`src/rtl/key_debounce_ctrl.sv`:
```
// key_debounce_ctrl: per-key synchroniser, tick-based debouncer and press/release/long-press pulse generator
module key_debounce_ctrl #(
    parameter int   N_KEYS      = 3,
    parameter int   CLK_FREQ_HZ = 50_000_000,
    parameter int   DEBOUNCE_MS = 20,
    parameter int   LONG_MS     = 1000,
    parameter logic PRESS_LEVEL = 1'b1
) (
    input  logic              clk,
    input  logic              sys_rst,
    input  logic [N_KEYS-1:0] button_in,
    output logic [N_KEYS-1:0] key_level,
    output logic [N_KEYS-1:0] key_press,
    output logic [N_KEYS-1:0] key_release,
    output logic [N_KEYS-1:0] key_long,
    output logic              any_press
);
    localparam int TICK_DIV = CLK_FREQ_HZ / 1000;
    localparam int PW       = $clog2(TICK_DIV);
    localparam int DW       = $clog2(DEBOUNCE_MS + 1);
    localparam int HW       = $clog2(LONG_MS + 1);

    typedef enum logic [1:0] {REL, REL_CHK, PRS, PRS_CHK} state_t;

    logic [N_KEYS-1:0] sync1_q, sync2_q;
    logic [PW-1:0]     pre_q;
    logic              tick;

    assign tick      = pre_q == PW'(TICK_DIV - 1);
    assign any_press = |key_press;

    // two-flop synchroniser, stored normalised so that 1 means pressed
    always_ff @(posedge clk) begin
        if (sys_rst) begin
            sync1_q <= '0;
            sync2_q <= '0;
        end else begin
            sync1_q <= ~(button_in ^ {N_KEYS{PRESS_LEVEL}});
            sync2_q <= sync1_q;
        end
    end

    // shared 1 ms prescaler, wraps at TICK_DIV-1
    always_ff @(posedge clk) begin
        if (sys_rst) pre_q <= '0;
        else         pre_q <= tick ? '0 : pre_q + 1'b1;
    end

    for (genvar k = 0; k < N_KEYS; k++) begin : g_key
        state_t        state_q, state_d;
        logic [DW-1:0] dcnt_q, dcnt_d, dinc;
        logic [HW-1:0] hcnt_q, hcnt_d;
        logic          press_q, press_d, release_q, release_d, long_q, long_d;
        logic          s, held;

        assign s    = sync2_q[k];
        assign held = state_q == PRS || state_q == PRS_CHK;
        assign dinc = dcnt_q + 1'b1;

        assign key_level[k]   = held;
        assign key_press[k]   = press_q;
        assign key_release[k] = release_q;
        assign key_long[k]    = long_q;

        // debounce FSM: a change is accepted after DEBOUNCE_MS ticks of uninterrupted difference
        always_comb begin
            state_d   = state_q;
            dcnt_d    = dcnt_q;
            hcnt_d    = hcnt_q;
            press_d   = 1'b0;
            release_d = 1'b0;
            long_d    = 1'b0;
            if (tick && held && hcnt_q != HW'(LONG_MS)) begin
                hcnt_d = hcnt_q + 1'b1;
                long_d = hcnt_q == HW'(LONG_MS - 1);
            end
            case (state_q)
                REL: begin
                    if (s) begin
                        state_d = REL_CHK;
                        dcnt_d  = '0;
                    end
                end
                REL_CHK: begin
                    if (!s) begin
                        state_d = REL;
                        dcnt_d  = '0;
                    end else if (tick) begin
                        dcnt_d = dinc;
                        if (dinc == DW'(DEBOUNCE_MS)) begin
                            state_d = PRS;
                            dcnt_d  = '0;
                            hcnt_d  = '0;
                            press_d = 1'b1;
                        end
                    end
                end
                PRS: begin
                    if (!s) begin
                        state_d = PRS_CHK;
                        dcnt_d  = '0;
                    end
                end
                default: begin
                    if (s) begin
                        state_d = PRS;
                        dcnt_d  = '0;
                    end else if (tick) begin
                        dcnt_d = dinc;
                        if (dinc == DW'(DEBOUNCE_MS)) begin
                            state_d   = REL;
                            dcnt_d    = '0;
                            hcnt_d    = '0;
                            release_d = 1'b1;
                        end
                    end
                end
            endcase
        end

        // per-key state, counters and registered event pulses
        always_ff @(posedge clk) begin
            if (sys_rst) begin
                state_q   <= REL;
                dcnt_q    <= '0;
                hcnt_q    <= '0;
                press_q   <= 1'b0;
                release_q <= 1'b0;
                long_q    <= 1'b0;
            end else begin
                state_q   <= state_d;
                dcnt_q    <= dcnt_d;
                hcnt_q    <= hcnt_d;
                press_q   <= press_d;
                release_q <= release_d;
                long_q    <= long_d;
            end
        end
    end
endmodule

```
`config.mk`:
```
export PLATFORM = ihp-sg13g2
export DESIGN_NAME = key_debounce_ctrl
export DESIGN_NICKNAME = d
export VERILOG_FILES = /design/src/rtl/key_debounce_ctrl.sv
export SDC_FILE = /design/constraint.sdc
export NUM_CORES = 1
export LEC_CHECK = 0
export ABC_AREA = 1
export BUFFER_PORTS_ARGS = -buffer_cell sg13g2_buf_2
export CAP_MARGIN = 20
export CELL_PAD_IN_SITES_DETAIL_PLACEMENT = 1
export CELL_PAD_IN_SITES_GLOBAL_PLACEMENT = 2
export CORE_MARGIN = 20
export CORE_UTILIZATION = 40
export DETAILED_ROUTE_END_ITERATION = 7
export PLACE_DENSITY = 0.92
export SLEW_MARGIN = 5
export SYNTH_ARGS = -nofsm -noshare
export SYNTH_HDL_FRONTEND = slang
export SYNTH_SLANG_ARGS = --single-unit
```
`constraint.sdc`:
```
create_clock -name clk -period 1.5 [get_ports clk]
set_input_delay 0.15 -clock clk [delete_from_list [all_inputs] [get_ports clk]]
set_output_delay 0.15 -clock clk [all_outputs]
set_load 0.01 [all_outputs]
```
# == Yosys cells after proc, flatten, opt, wreduce, memory -nomap -nowiden ==
# Cells that the tools add are included.
# totals
reg_bits,82
input_bits,5
output_inout_bits,13
elab_cells,180
# op_classes
n_addsub,7
n_eq_ne,31
muxes,72
n_bitwise,11
n_reduce_logical,38
# ops
operator,n
$mux W10,15
$mux W5,18
$pmux W10 S2,3
$mux W2,24
$pmux W5 S3,3
$add A10 B1 Y10 const B,3
$eq A10 B10 Y1 const B,3
$ne A10 B10 Y1 const B,3
$reduce_bool A4 Y1,6
$ne A3 B3 Y1 const B,6
$pmux W2 S3,3
$reduce_and A6 Y1,3
$add A16 B1 Y16 const B,1
$eq A16 B16 Y1 const B,1
$add A5 B1 Y5 const B,3
$eq A5 B5 Y1 const B,3
$reduce_or A5 Y1,3
$reduce_or A2 Y1,7
$eq A2 B2 Y1 const B,6
$ne A2 B2 Y1 const B,6
$reduce_or A3 Y1,4
$not A1 Y1,9
$eq A2 B1 Y1 const B,3
$logic_and A1 B1 Y1,6
5 further kinds,17

# == Longest topological paths before layout ==
# Gate-level depths: netlist of run 1.
# logic_depth
word_depth,9
ltp_mapped,15
depth_no_buf,14

# == Worst setup path after synthesis of run 1 ==
# Ideal clock, no wire load.
# synth_path
path_type,reg2reg
startpoint,register pre_q[8]
endpoint,register g_key[1].hcnt_q[7]
setup_time_ps,129
arrival_ps,1144
required_ps,1371
setup_slack_ps,226
path_stages_with_launch,16
path_buffers,1
period_less_slack_ps,1274
cell_sequence,dfrbpq_1 -> nand2_1 -> inv_1 -> nand2_1 -> nor2_1 -> nand3_1 -> buf_4 -> inv_4 -> nand2_2 -> nor3_2 -> nand2_2 -> nor2b_2 -> inv_1 -> nor2b_1 -> nor2_1 -> nor3_1
# synth_via
elab_chain_len,8
elab_cells_between_ends,9
classes_between,eq/ne: 1; mux: 6; reduce/logical: 2
# synth_lines
item,line_no,source
"start, declared",26,logic [PW-1:0] pre_q;
"start signal, assigned",46,else pre_q <= tick ? '0 : pre_q + 1'b1;
$eq A16 B16 Y1 *,29,assign tick = pre_q == PW'(TICK_DIV - 1);
$logic_and A1 B1 Y1 (2 in series),73,if (tick && held && hcnt_q != HW'(LONG_MS)) begin
$mux W10,73,
$mux W10,"90, 110",
$mux W10,88,end else if (tick) begin
$mux W10 (on tied branches),"105, 85",
$pmux W10 S2 *,77,case (state_q)
"end signal, assigned",133,hcnt_q <= hcnt_d;
"end, declared",52,"logic [HW-1:0] hcnt_q, hcnt_d;"
# Every way passes the cells marked *; elsewhere a longest branch is shown, timed or not.
# A chain may end at the register's enable or synchronous reset.

# == Final worst setup path of run 1 ==
# layout_path
startpoint,register pre_q[0]
endpoint,register g_key[0].hcnt_q[9]
# layout_via
elab_chain_len,8
elab_cells_between_ends,9
classes_between,eq/ne: 1; mux: 6; reduce/logical: 2
# layout_lines
item,line_no,source
$eq A16 B16 Y1 *,29,
$logic_and A1 B1 Y1 (2 in series),73,
$mux W10,73,
$mux W10,"90, 110",
$mux W10,108,end else if (tick) begin
$mux W10 (on tied branches),"105, 85",
$pmux W10 S2 *,77,
"end signal, assigned",133,
"end, declared",52,
# Marked as above.

==> results, run 1 <==
- The area growth from synthesis to layout is 22.40%.
- In this run the number of H-tree levels came out at 4.
- The kind of path behind the tightest hold check is in2reg.
- After synthesis, the largest family of logic cells by area is simple AND/OR/NAND/NOR gates.
- The smallest clock period supported by the final layout is computed as 1441 ps.
- The routed design has 13.04 mm of wire.
- Across the routed clock network, the largest skew measured is 2.824 ps.
- The area share of the largest cell type after synthesis is 53.67%.
- The clock network burns 32.3% of the power.
- The final layout contains 671 nets.
- The peak fanout along the critical path is 3.
- The post-route clock period utilization is 96.10%.
- The flow ran to the end, but the final reports show violations.
- For this run the aggregate overflow at the end of global routing stands at 0.
- The count of distinct cell types in the synthesized netlist is 28.
- The net switching power of the design is 0.7084 mW.
- TritonCTS built the clock tree.
- The final reports fail on fanout limit.
- The congestion estimate from routability-driven global placement came to 0.4735.
- The warning count from the yosys run is 1.
- The max-slew violation count is 0.
- The number of max-fanout violations in the final report is 1.
- The total length of routed Metal4 wires is 89 um.
- The via count of the first global-routing pass was 3677.
- Detailed placement finished with a half-perimeter wire length of 9.869 mm.
- The critical path in this run is classified as reg2reg.
- The post-route Metal2 wirelength is 7.815 mm.
- Buffers inserted during clock tree synthesis total 17.
- The internal portion of the total power is 3.832 mW.
- The sequential-to-total area share from yosys stat is 53.67%.
- Once detail routing completed, the nets flagged for antenna violations numbered 0.
- The final non-filler cell area is 9161 um^2.
- Clock-pin slew was measured on the worst setup and hold paths at 40 ps.
- Wire segments on Metal3 add up to 5.138 mm in the final route.
- In this run the static leakage power is 517.7 nW.
- The overall routing resource usage is 5.884%.
- In the post-synthesis netlist, the biggest area contributors are sg13g2_dfrbpq_1 (54%), sg13g2_nor2_1 (8.4%), sg13g2_nor3_1 (6.5%).
- In the routed design, unresolved DRC markers number 0.
- The core outline area is 18040 um^2.
- Before antenna repair, the detailed router went through 4 iterations.
- For this run, the leading register cell type out of synthesis is sg13g2_dfrbpq_1.
- The xor/xnor share of the synthesized area is 0.9697%.
- At the pin with the least slew margin, the transition time is 238.2 ps.
- The total number of vias is 3445.
- The number of design-rule violations left by the first detailed-router iteration is 108.
- Setup repair after global routing could not meet its margin everywhere.
- The later pin in the worst-skew pair is clocked with a latency of 340 ps.
- The highest layer used for signal routing is Metal4.
- In this run the cell area measured after placement is 8285 um^2.
- The tool flagged a number of max-cap violations equal to 0.
- The number of standard cells after synthesis is 512.
- The cell sitting at the root of the clock tree is a sg13g2_buf_4.
- The multiplexer fraction of the synthesized cell area is 0%.
- Of the total power, combinational logic draws 2.2%.
- The average cell area after synthesis is 14.62 um^2.
- The floorplan has 35 rows.
- The initial antenna violation count is 0.
- The synthesized netlist devotes 5.600% of its cell area to compound gates.
- The headroom to the max-slew limit is 90.50%.
- The post-synthesis instance area is 7484 um^2.
- The flow inserted 0 tap cells.
- The share of total power consumed by net switching is 15.60%.
- The clock passes through at most 2 buffers.
- The antenna cell count is 0.
- The power share of the sequential group is 65.5%.
- Counting flops and latches in the post-synthesis netlist gives 82.
- Setup violations remaining at the end of the flow were counted as 0.
- The endpoint kind of the worst setup timing path is a flip-flop.
- The required time at the endpoint of the critical path is 1730 ps.
- Using the TritonRoute via totals, the vias-per-cell ratio works out to 5.081.
- The final number of hold-violating endpoints is 0.
- For this design the ratio of total power to cell area is 495.7 nW/um^2.
- The startpoint type of the worst setup path is a flip-flop.
- The clock net in this run drives a total of 82 sinks.
- The number of input and output port buffers inserted is 17.
- The biggest area contributor in the post-synthesis netlist is sg13g2_dfrbpq_1.
- The worst-case IR drop observed on VDD is 6778 uV.
- The share of layout cells above drive strength 1 is 14.60%.
- The first global-routing pass estimated 21.38 mm of wire.
- From bottom edge to top edge, the die measures 176.8 um.
- The total power after layout is 4.541 mW.
- The floorplan step defined a die boundary enclosing 31250 um^2.
- The die is 176.8 um wide.
- Entering global routing, the biggest net connects 17 pins.
- Derived from the worst setup path, the maximum achievable clock frequency is 693.8 MHz.
- In this run the count of I/O pins placed on the die edge is 18.
- For the worst setup path, the data arrival time is 1670 ps.
- The mean routed wirelength per cell is 19.24 um.
- The worst hold-check slack is 78.50 ps.
- The initial cell density of the core is 41.50%.
- The simple logic cell fraction of the synthesized area is 31.71%.
flip-flops by register name, summed over array words and instances, names as in the netlist:
signal,flops
g_key.dcnt_q,15
g_key.hcnt_q,30
g_key.long_q,3
g_key.press_q,3
g_key.release_q,3
g_key.state_q,6
pre_q,16
sync1_q,3
sync2_q,3
final cells by class:
| type | count | area (um^2) |
|---|---|---|
| Timing Repair Buffer | 74 | 622.3 |
| Sequential cell | 82 | 4028 |
| Clock buffer | 17 | 391.9 |
| Tie cell | 82 | 595.1 |
| Inverter | 80 | 451.8 |
| Fill cell | 1299 | 8874 |
| Multi-Input combinational cell | 329 | 2996 |
| Clock inverter | 14 | 76.20 |
power by group through the flow:
stage | clock (mW) | combinational (mW) | sequential (mW)
2_1_floorplan | 0 | 0.0625 | 3.01
3_3_place_gp | 0 | 0.0837 | 3.01
3_5_place_dp | 0 | 0.0862 | 3.01
4_1_cts | 1.51 | 0.0911 | 2.97
5_1_grt | 1.58 | 0.115 | 2.97
6_report | 1.47 | 0.0993 | 2.98
cell usage after synthesis, types with 2 or more instances:
library cell     instances
sg13g2_buf_1            18
sg13g2_nor2b_1          20
sg13g2_and3_1            3
sg13g2_nor4_1            7
sg13g2_nand3_1          26
sg13g2_a21oi_1          28
sg13g2_nor2b_2           2
sg13g2_nand4_1           5
sg13g2_o21ai_1          15
sg13g2_inv_1            79
sg13g2_nor2_1           87
sg13g2_nand2_2           4
sg13g2_xnor2_1           4
sg13g2_nand2_1          57
sg13g2_a221oi_1          2
sg13g2_nor3_1           54
sg13g2_dfrbpq_1         82
sg13g2_nor3_2            7
sg13g2_nand2b_1          3
path summary, 6_finish.rpt:
| path | end | slack [ps] | from | cells after the start |
|---|---|---|---|---|
| max | g_key[0].hcnt_q[9]$_SDFF_PP0_ | 60 | pre_q[0]$_SDFF_PP0_ | 11 |
| min | pre_q[14]$_SDFF_PP0_ | 80 | sys_rst | 4 |
| min reg2reg | sync2_q[0]$_SDFF_PP0_ | 260 | sync1_q[0]$_SDFF_PP0_ | 1 |
| max reg2reg | g_key[0].hcnt_q[9]$_SDFF_PP0_ | 60 | pre_q[0]$_SDFF_PP0_ | 11 |
critical path, cell delays in order (launching register included):
cell and delay [ps]:
sg13g2_dfrbpq_2 200, sg13g2_nand2_2 80, sg13g2_buf_1 90, sg13g2_nor2_2 80, sg13g2_nand2_2 90, sg13g2_nor2_2 80
sg13g2_nand3_1 120, sg13g2_nor2b_2 80, sg13g2_nand4_1 150, sg13g2_nor3_1 180, sg13g2_xnor2_1 130, sg13g2_nor2_1 50
layer usage:
metal,track usage [%],up-vias
Metal5,0,-
Metal4,0,0
Metal3,8.922,20
Metal2,15.38,1492
Metal1,-,1933
what timing repair did:
action                     in CTS  in global routing
hold buffers                    3                  0
pin swaps                       1                 16
resized for setup               0                 46
hold endpoints to repair        3                  0
setup endpoints to repair      10                 39
setup buffers                   3                 23
cell usage in the layout (no fill, tap or decap), types with 2 or more instances in the layout:
master,netlist,final
sg13g2_a21oi_1,28,26
sg13g2_a21oi_2,0,2
sg13g2_a221oi_1,2,2
sg13g2_and3_1,3,3
sg13g2_buf_1,18,45
sg13g2_buf_2,1,24
sg13g2_buf_4,1,3
sg13g2_buf_8,0,16
sg13g2_dfrbpq_1,82,76
sg13g2_dfrbpq_2,0,6
sg13g2_dlygate4sd3_1,0,3
sg13g2_inv_1,79,87
sg13g2_inv_2,0,6
sg13g2_nand2_1,57,50
sg13g2_nand2_2,4,11
sg13g2_nand2b_1,3,3
sg13g2_nand3_1,26,26
sg13g2_nand4_1,5,5
sg13g2_nor2_1,87,77
sg13g2_nor2_2,1,11
sg13g2_nor2b_1,20,16
sg13g2_nor2b_2,2,6
sg13g2_nor3_1,54,48
sg13g2_nor3_2,7,13
sg13g2_nor4_1,7,7
sg13g2_o21ai_1,15,15
sg13g2_tiehi,1,82
sg13g2_xnor2_1,4,4
through the flow:
stage	util [%]	instances	worst slack, ps	TNS (ps)
2_1_floorplan	-	593	226.5	0
3_3_place_gp	45.94	618	-8.007	-11.88
3_5_place_dp	45.94	618	-87.95	-234.7
4_1_cts	48.93	655	-7.313	-7.313
5_1_grt	50.79	678	-96.58	-977.2
6_report	50.79	678	58.57	0
cell families after synthesis:
| family | count (synthesis) |
|---|---|
| AOI/OAI and AO/OA | 45 |
| other | 1 |
| DFF | 82 |
| xor gates and xnor gates | 5 |
| and+or+nand+nor | 279 |
| buffers and inverters | 100 |
(Power assumes the default switching activity.)
==> inputs of run 2 (changes only) <==
- clock period: 1.5 -> 1.7 ns (I/O delays scaled with it)
==> run 2 against run 1 <==
Compared with the run above: the flow still finishes with violations (fanout limit); routed wire length shrank 1.2%; critical path depth grew 4; design area shrank 3.7%; sequential power shrank 12%; clock skew grew 2.5 ps; critical endpoint is now g_key[1].hcnt_q[8]$_SDFF_PP0_; largest cell class unchanged; largest power group unchanged.
==> results, run 2 (same netlist as run 1, synthesis figures left out) <==
- The core outline area came to 18040 um^2 (unchanged).
- The initial antenna violation count is 0 (unchanged).
- The final setup slack of the worst path is 181.6 ps (+123.1 ps).
- The post-route Metal2 wirelength came to 7.698 mm (-1.5%).
- The number of buffers added by the clock tree synthesis step came to 17 (unchanged).
- The clock transition at the register clock pins on the worst setup and hold paths after CTS is 30 ps (about the same).
- The endpoint kind of the worst setup timing path is a flip-flop.
- The count of nets left with antenna violations after detail routing is 0 (unchanged).
- The count of TritonRoute iterations in the first routing pass is 4 (unchanged).
- The layout net count was 639 (-4.8%).
- The buffer depth of the longest clock path came to 2 (unchanged).
- The delay contributed by the slowest stage of the critical path is 210 ps (about the same).
- The worst hold-check slack is 84.46 ps (+5.963 ps).
- The depth of the CTS H-tree is 4 (unchanged).
- The number of well taps is 0 (unchanged).
- The headroom to the max-slew limit was 89.75% (-0.75 points).
- The sum of net half-perimeters after detailed placement is 9.949 mm (+0.81%).
- The number of max-fanout violations in the final report came to 1 (unchanged).
- The share of layout cells above drive strength 1 is 10.06% (-4.5 points).
- The number of placed cells counting well taps is 605 (-2.1%).
- The antenna cell count is 0 (unchanged).
- The required time at the endpoint of the critical path is 1910 ps (+180 ps).
- The weighted congestion reported at the end of routability-driven placement is 0.4751 (+0.34%).
- The largest registers in the layout are g_key.hcnt_q x30, pre_q x16, g_key.dcnt_q x15.
- The static leakage power is 538.9 nW (+4.1%).
- The initial cell density of the core is 41.50% (unchanged).
- The post-route clock period utilization is 89.32% (-6.8 points).
- The clock latency of the later-clocked register in the worst-skew pair is 330 ps (about the same).
- The via count of the first global-routing pass is 3587 (-2.4%).
- The worst reg2reg path startpoint is pre_q[6]$_SDFF_PP0_.
- The global-route wire length before repair is 21.14 mm (-1.1%).
- The arrival time of data at the critical path endpoint is 1730 ps (+60 ps).
- The vertical extent of the die is 176.8 um (unchanged).
- The max-slew violation count is 0 (unchanged).
- The final number of hold-violating endpoints is 0 (unchanged).
- Traced cell by cell, the critical path runs through inv_1 > nor2_1 > nand2_1 > nor2_1 > nand3_1 > buf_4 > inv_4 > nand2_2 > nor3_2 > nand2_2 > nor2b_2 > inv_1 > nor2_1 > nor2_1 > nor2_1.
- The path class of the tightest hold or removal check is in2reg.
- The number of placement rows was 35 (unchanged).
- The pin count of the biggest net entering global routing is 17 (unchanged).
- Setup repair after global routing could not meet its margin everywhere.
- The register with the most flip-flops in the final layout is g_key.hcnt_q.
- The number of top-level design ports is 18 (unchanged).
- The most common cell after layout, fill and taps aside is sg13g2_inv_1.
- The maximum operating frequency is 658.6 MHz (-5.1%).
- The setup slack at placement was -24.55 ps (+63.40 ps).
- The slack of the worst reg-to-reg path is 180 ps (+120 ps).
- Compared with the post-synthesis result, the final layout area differs by 17.92%.
- The number of max-cap violations is 0 (unchanged).
- The cell class contributing the biggest share of worst-path delay is simple AND/OR/NAND/NOR gates.
- The number of design-rule violations left by the first detailed-router iteration is 117 (+8.3%).
- The final reports fail on fanout limit.
- The number of input and output port buffers inserted is 17 (unchanged).
- The worst hold path terminates at pre_q[14]$_SDFF_PP0_.
- The setup skew after layout is 5.341 ps (+2.517 ps).
- The minimum clock period after layout is 1518 ps (+76.94 ps).
- The TritonCTS clock tree is done.
- The number of clock sinks seen by CTS came to 82 (unchanged).
- The startpoint type of the worst setup path is a flip-flop.
- The run finished, with violations left.
- The number of cells on the worst hold path is 4 (unchanged).
- The worst reg2reg path depth came to 15 (+4).
- The count of buffering cells on the critical path with inverters included is 4 (+3).
- The final setup violation count is 0 (unchanged).
- The critical path is of the reg2reg type.
- The actual slew at the worst max-slew pin is 257.1 ps (+18.92 ps).
- The Metal3 wirelength from detailed routing is 4.937 mm (-3.9%).
- The maximum resistive drop on vdd came to 4414 uV (-35%).
- The overall routing resource usage is 5.773% (-0.11 points).
- The root buffer cell chosen for the clock tree is sg13g2_buf_4.
- The overall routed net length was 12.89 mm (-1.2%).
- The slowest stage of the critical path is the sg13g2_dfrbpq_1 cell.
- The overall die width is 176.8 um (unchanged).
- The peak fanout along the critical path is 6 (+3).
- The startpoint identified for the worst hold timing path is sys_rst.
- The total congestion overflow is 0 (unchanged).
- The end of the worst register-to-register path is g_key[1].hcnt_q[8]$_SDFF_PP0_.
- The power per standard cell area is 450.0 nW/um^2 (-9.2%).
- The most repeated library cell on the critical path is sg13g2_nor2_1.
- The number of remaining DRC errors came to 0 (unchanged).
- The count of non-filler cells in the finished layout came to 646 (-4.7%).
- The mean routed wirelength per cell is 19.95 um (+3.7%).
- The total number of vias was 3418 (-0.78%).
- The die area was 31250 um^2 (unchanged).
- The ratio of routed vias to standard cells is 5.291 (+4.1%).
- The flip-flop count of the largest register, all copies and words added was 30 (unchanged).
- The total length of routed Metal4 wires is 249 um (+180%).
- Leaving out fill and tap cells, the most frequent cells in the layout are sg13g2_inv_1 (93), sg13g2_nor2_1 (84), sg13g2_tiehi (82), sg13g2_dfrbpq_1 (81), sg13g2_nand2_1 (54).
==> run 2: cell count changes in the layout (fill, tap and decap cells not counted), sizes merged <==
cell  delta
buf     -32
==> run 2: layout make-up <==
class,count,area [um^2]
clock buffers,17,391.9
clock inverters,14,76.20
fillers,1303,9210
inverters,80,440.9
multi-input cells,329,2930
flip-flops and latches,82,4019
tie cells,82,595.1
repair buffers,42,372.0
==> run 2: routing by layer <==
metal	global-route usage (%)	vias to the layer above	share of wire (%)
Metal1	-	1869	-
Metal2	15.89	1510	60
Metal3	8.141	39	38
Metal4	0	0	1.9
Metal5	0	-	0
==> run 2: how the worst max path moves through the flow <==
stage | cells past startpoint | end | slack, ps | startpoint
6_report | 15 | g_key[1].hcnt_q[8]$_SDFF_PP0_ | 180 | pre_q[6]$_SDFF_PP0_
5_1_grt | 15 | g_key[1].hcnt_q[8]$_SDFF_PP0_ | -10 | pre_q[6]$_SDFF_PP0_
4_1_cts | 15 | g_key[1].hcnt_q[7]$_SDFF_PP0_ | 80 | pre_q[8]$_SDFF_PP0_
3_5_place_dp | 14 | g_key[1].hcnt_q[7]$_SDFF_PP0_ | -20 | pre_q[8]$_SDFF_PP0_
3_3_place_gp | 14 | g_key[1].hcnt_q[7]$_SDFF_PP0_ | 110 | pre_q[8]$_SDFF_PP0_
2_1_floorplan | 15 | g_key[1].hcnt_q[7]$_SDFF_PP0_ | 430 | pre_q[8]$_SDFF_PP0_
==> run 2: stage by stage <==
step                power [mW]  setup TNS, ps  utilization, %  cell area [um^2]
floorplan                2.708              0               -              8072
global placement         2.727              0           45.37              8183
global route             4.105         -18.72           48.93              8825
CTS                      4.013              0           48.32              8715
detailed placement       2.729         -24.55           45.37              8183
finish                   3.972              0           48.93              8825
==> run 2: what timing repair did <==
action / in CTS / in global routing
hold buffers: 3 / 0
setup buffers: 1 / 6
cloned: 0 / 0
resized for setup: 0 / 14
endpoints found under the setup margin: 1 / 11
endpoints found under the hold margin: 3 / 0
pin swaps: 0 / 5
==> run 2: power breakdown <==
part,switching (mW),internal [mW],total [mW]
Clock,0.529,0.734,1.26
Combinational,0.0603,0.0226,0.0829
Sequential,0.00446,2.62,2.63
Total,0.594,3.38,3.97
==> run 2: tightest hold or removal path, stage by stage <==
cell and delay [ps]:
sg13g2_buf_2 80, sg13g2_nor2_1 50, sg13g2_o21ai_1 40, sg13g2_nor2b_1 30
==> inputs of run 3 (changes only) <==
- CAP_MARGIN: 20 -> 10
- CORE_UTILIZATION: 40 -> 43
- PLACE_DENSITY: 0.92 -> 0.95
==> run 3 against run 2 <==
Compared with the run above: the run still ends with fanout limit unresolved; count of clock-buffer cells in the layout is the same; worst hold slack lost 62 ps; design area shrank 0.74%; worst setup slack lost 17 ps; combinational power shrank 1%; sequential cell count is the same; final cell count shrank 0.31%.
==> results, run 3 (same netlist as run 1, synthesis figures left out) <==
- The run finished, with violations left.
- The checks that failed: fanout limit.
- The final setup violation count is 0 (unchanged).
- By startpoint and endpoint, the worst setup path is classified as reg2reg.
- The maximum resistive drop on vdd came to 4157 uV (-5.8%).
- The clock latency of the later-clocked register in the worst-skew pair is 340 ps (about the same).
- The setup skew after layout is 5.525 ps (+0.1832 ps).
- The internal power summed over all cells is 3.377 mW (about the same).
- The pin count of the biggest net entering global routing is 17 (unchanged).
- The global-route wire length before repair is 21.23 mm (+0.41%).
- The antenna cell count is 0 (unchanged).
- The layout net count is 637 (-0.31%).
- The aggregate negative setup slack is 0 ps (unchanged).
- The count of non-filler cells in the finished layout is 644 (-0.31%).
- The minimum clock period after layout is 1535 ps (+16.95 ps).
- The flip-flop count of the largest register, all copies and words added came to 30 (unchanged).
- The initial cell density of the core was 44.28% (+2.8 points).
- The number of max-fanout violations in the final report is 1 (unchanged).
- The total congestion overflow was 0 (unchanged).
- The register with the most flip-flops is g_key.hcnt_q.
- The post-route clock period utilization is 90.31% (+1.0 points).
- The core outline area is 16900 um^2 (-6.3%).
- The Metal3 wirelength from detailed routing is 4.977 mm (+0.81%).
- Setup repair after global routing could not meet its margin everywhere.
- The total number of vias came to 3408 (-0.29%).
- The final core utilization came to 51.82% (+2.9 points).
- The number of placement rows is 34 (-2.9%).
- The required time at the endpoint of the critical path is 1910 ps (about the same).
- The number of well taps was 0 (unchanged).
- The mean routed wirelength per cell is 19.40 um (-2.7%).
- The count of nets left with antenna violations after detail routing was 0 (unchanged).
- The total power after layout was 3.968 mW (about the same).
- The overall die width is 171.9 um (-2.7%).
- The maximum operating frequency is 651.3 MHz (-1.1%).
- The overall routing resource usage is 6.268% (+0.50 points).
- The clock root buffer is sg13g2_buf_4.
- The worst setup path is launched from a flip-flop.
- The number of remaining DRC errors is 0 (unchanged).
- The number of top-level design ports came to 18 (unchanged).
- The depth of the CTS H-tree is 4 (unchanged).
- The actual slew at the worst max-slew pin was 263.6 ps (+6.427 ps).
- The cell area after placement is 8179 um^2 (about the same).
- The die area is 29560 um^2 (-5.4%).
- The largest registers in the layout are g_key.hcnt_q x30, pre_q x16, g_key.dcnt_q x15.
- The final non-filler cell area is 8760 um^2 (-0.74%).
- The total length of routed Metal4 wires came to 90 um (-64%).
- The initial antenna violation count is 0 (unchanged).
- The number of design-rule violations left by the first detailed-router iteration is 130 (+11%).
- The post-route Metal2 wirelength is 7.424 mm (-3.6%).
- The clock transition at the register clock pins on the worst setup and hold paths after CTS is 30 ps (about the same).
- The via count of the first global-routing pass is 3564 (-0.64%).
- The ratio of routed vias to standard cells was 5.292 (about the same).
- The peak fanout along the critical path is 3 (-3).
- The final number of hold-violating endpoints was 0 (unchanged).
- The sum of net half-perimeters after detailed placement was 9.604 mm (-3.5%).
- The static leakage power is 472.3 nW (-12%).
- The most common cell after layout, fill and taps aside is sg13g2_inv_1.
- The share of power burned in combinational logic came to 2.1% (about the same).
- The max-slew violation count was 0 (unchanged).
- The endpoint kind of the worst setup timing path is a flip-flop.
- TritonCTS built the clock tree.
- The fraction of power consumed by the clock network is 31.8% (about the same).
- The kind of path behind the tightest hold check is in2reg.
- The buffer depth of the longest clock path is 2 (unchanged).
- The overall routed net length is 12.49 mm (-3.1%).
- The number of placed cells counting well taps is 604 (-0.17%).
- The weighted congestion reported at the end of routability-driven placement is 0.4730 (-0.44%).
- The number of max-cap violations is 0 (unchanged).
- Leaving out fill and tap cells, the most frequent cells in the layout are sg13g2_inv_1 (92), sg13g2_nor2_1 (86), sg13g2_dfrbpq_1 (82), sg13g2_tiehi (82), sg13g2_nand2_1 (55).
- The power per standard cell area is 453.0 nW/um^2 (+0.66%).
- The share of layout cells above drive strength 1 is 8.851% (-1.2 points).
- The share of total power consumed by net switching is 14.88% (-0.068 points).
- The arrival time of data at the critical path endpoint is 1750 ps (+20 ps).
- The number of input and output port buffers inserted is 17 (unchanged).
- The net switching power of the design is 0.5906 mW (-0.54%).
- The headroom to the max-slew limit is 89.49% (-0.26 points).
- The power share of the sequential group is 66.2% (about the same).
- The count of TritonRoute iterations in the first routing pass was 4 (unchanged).
- The number of buffers added by the clock tree synthesis step is 17 (unchanged).
- The vertical extent of the die is 171.9 um (-2.7%).
- The relative area change from synthesis to final layout is 17.04%.
- The number of clock sinks seen by CTS came to 82 (unchanged).
## run 3: changes by cell type in the layout (fill, tap and decap cells not counted), sizes merged
| cell | previous run | this run |
|---|---|---|
| buf | 56 | 54 |
## run 3: final timing paths
check | startpoint | endpoint | slack (ps) | cells past startpoint
max | pre_q[0]$_SDFF_PP0_ | g_key[2].hcnt_q[8]$_SDFF_PP0_ | 160 | 11
min | sys_rst | g_key[1].dcnt_q[1]$_SDFFE_PP0P_ | 20 | 2
max reg2reg | pre_q[0]$_SDFF_PP0_ | g_key[2].hcnt_q[8]$_SDFF_PP0_ | 160 | 11
min reg2reg | sync1_q[0]$_SDFF_PP0_ | sync2_q[0]$_SDFF_PP0_ | 260 | 1
## run 3: area by class of cell
class	instances	area, um^2
fill	1228	8143
clock buffer	17	391.9
multi-input combinational	329	2876
clock inverter	14	76.20
inverter	80	442.7
tie	82	595.1
timing repair buffer	40	361.1
sequential	82	4017
## run 3: routing by layer
metal	global-route usage, %	part of all wire, %	vias up
Metal1	-	-	1868
Metal2	17.22	59	1508
Metal3	8.858	40	32
Metal4	0	0.72	0
Metal5	0	0	-
## run 3: repair_timing
item	4_1_cts	5_1_grt
gates resized for setup	0	6
hold buffers	3	0
hold endpoints to repair	3	0
endpoints found under the setup margin	0	8
setup buffers	0	6
## run 3: critical path, stage by stage, from the launching register on
cell and delay, ps:
sg13g2_dfrbpq_1 200, sg13g2_nand2_2 80, sg13g2_nor3_2 140, sg13g2_buf_1 110, sg13g2_nand2_1 80, sg13g2_nor3_2 130, sg13g2_buf_1 120, sg13g2_nand3_1 80
sg13g2_nor3_1 140, sg13g2_nand3_1 170, sg13g2_nor2_1 100, sg13g2_a21oi_1 80
## run 3: power groups by stage
stage               logic [mW]  clock network, mW  registers, mW
floorplan               0.0552                  0           2.65
finish                  0.0817               1.26           2.63
global placement        0.0729                  0           2.65
global route            0.0959               1.38           2.62
CTS                     0.0790               1.31           2.62
detailed placement      0.0742                  0           2.65
## run 3: stage by stage
stage	worst slack (ps)	hold slack (ps)
2_1_floorplan	426.5	246.4
3_3_place_gp	179.6	249.3
3_5_place_dp	89.37	254.4
4_1_cts	79.38	12.37
5_1_grt	-26.31	2.998
6_report	164.7	22.73
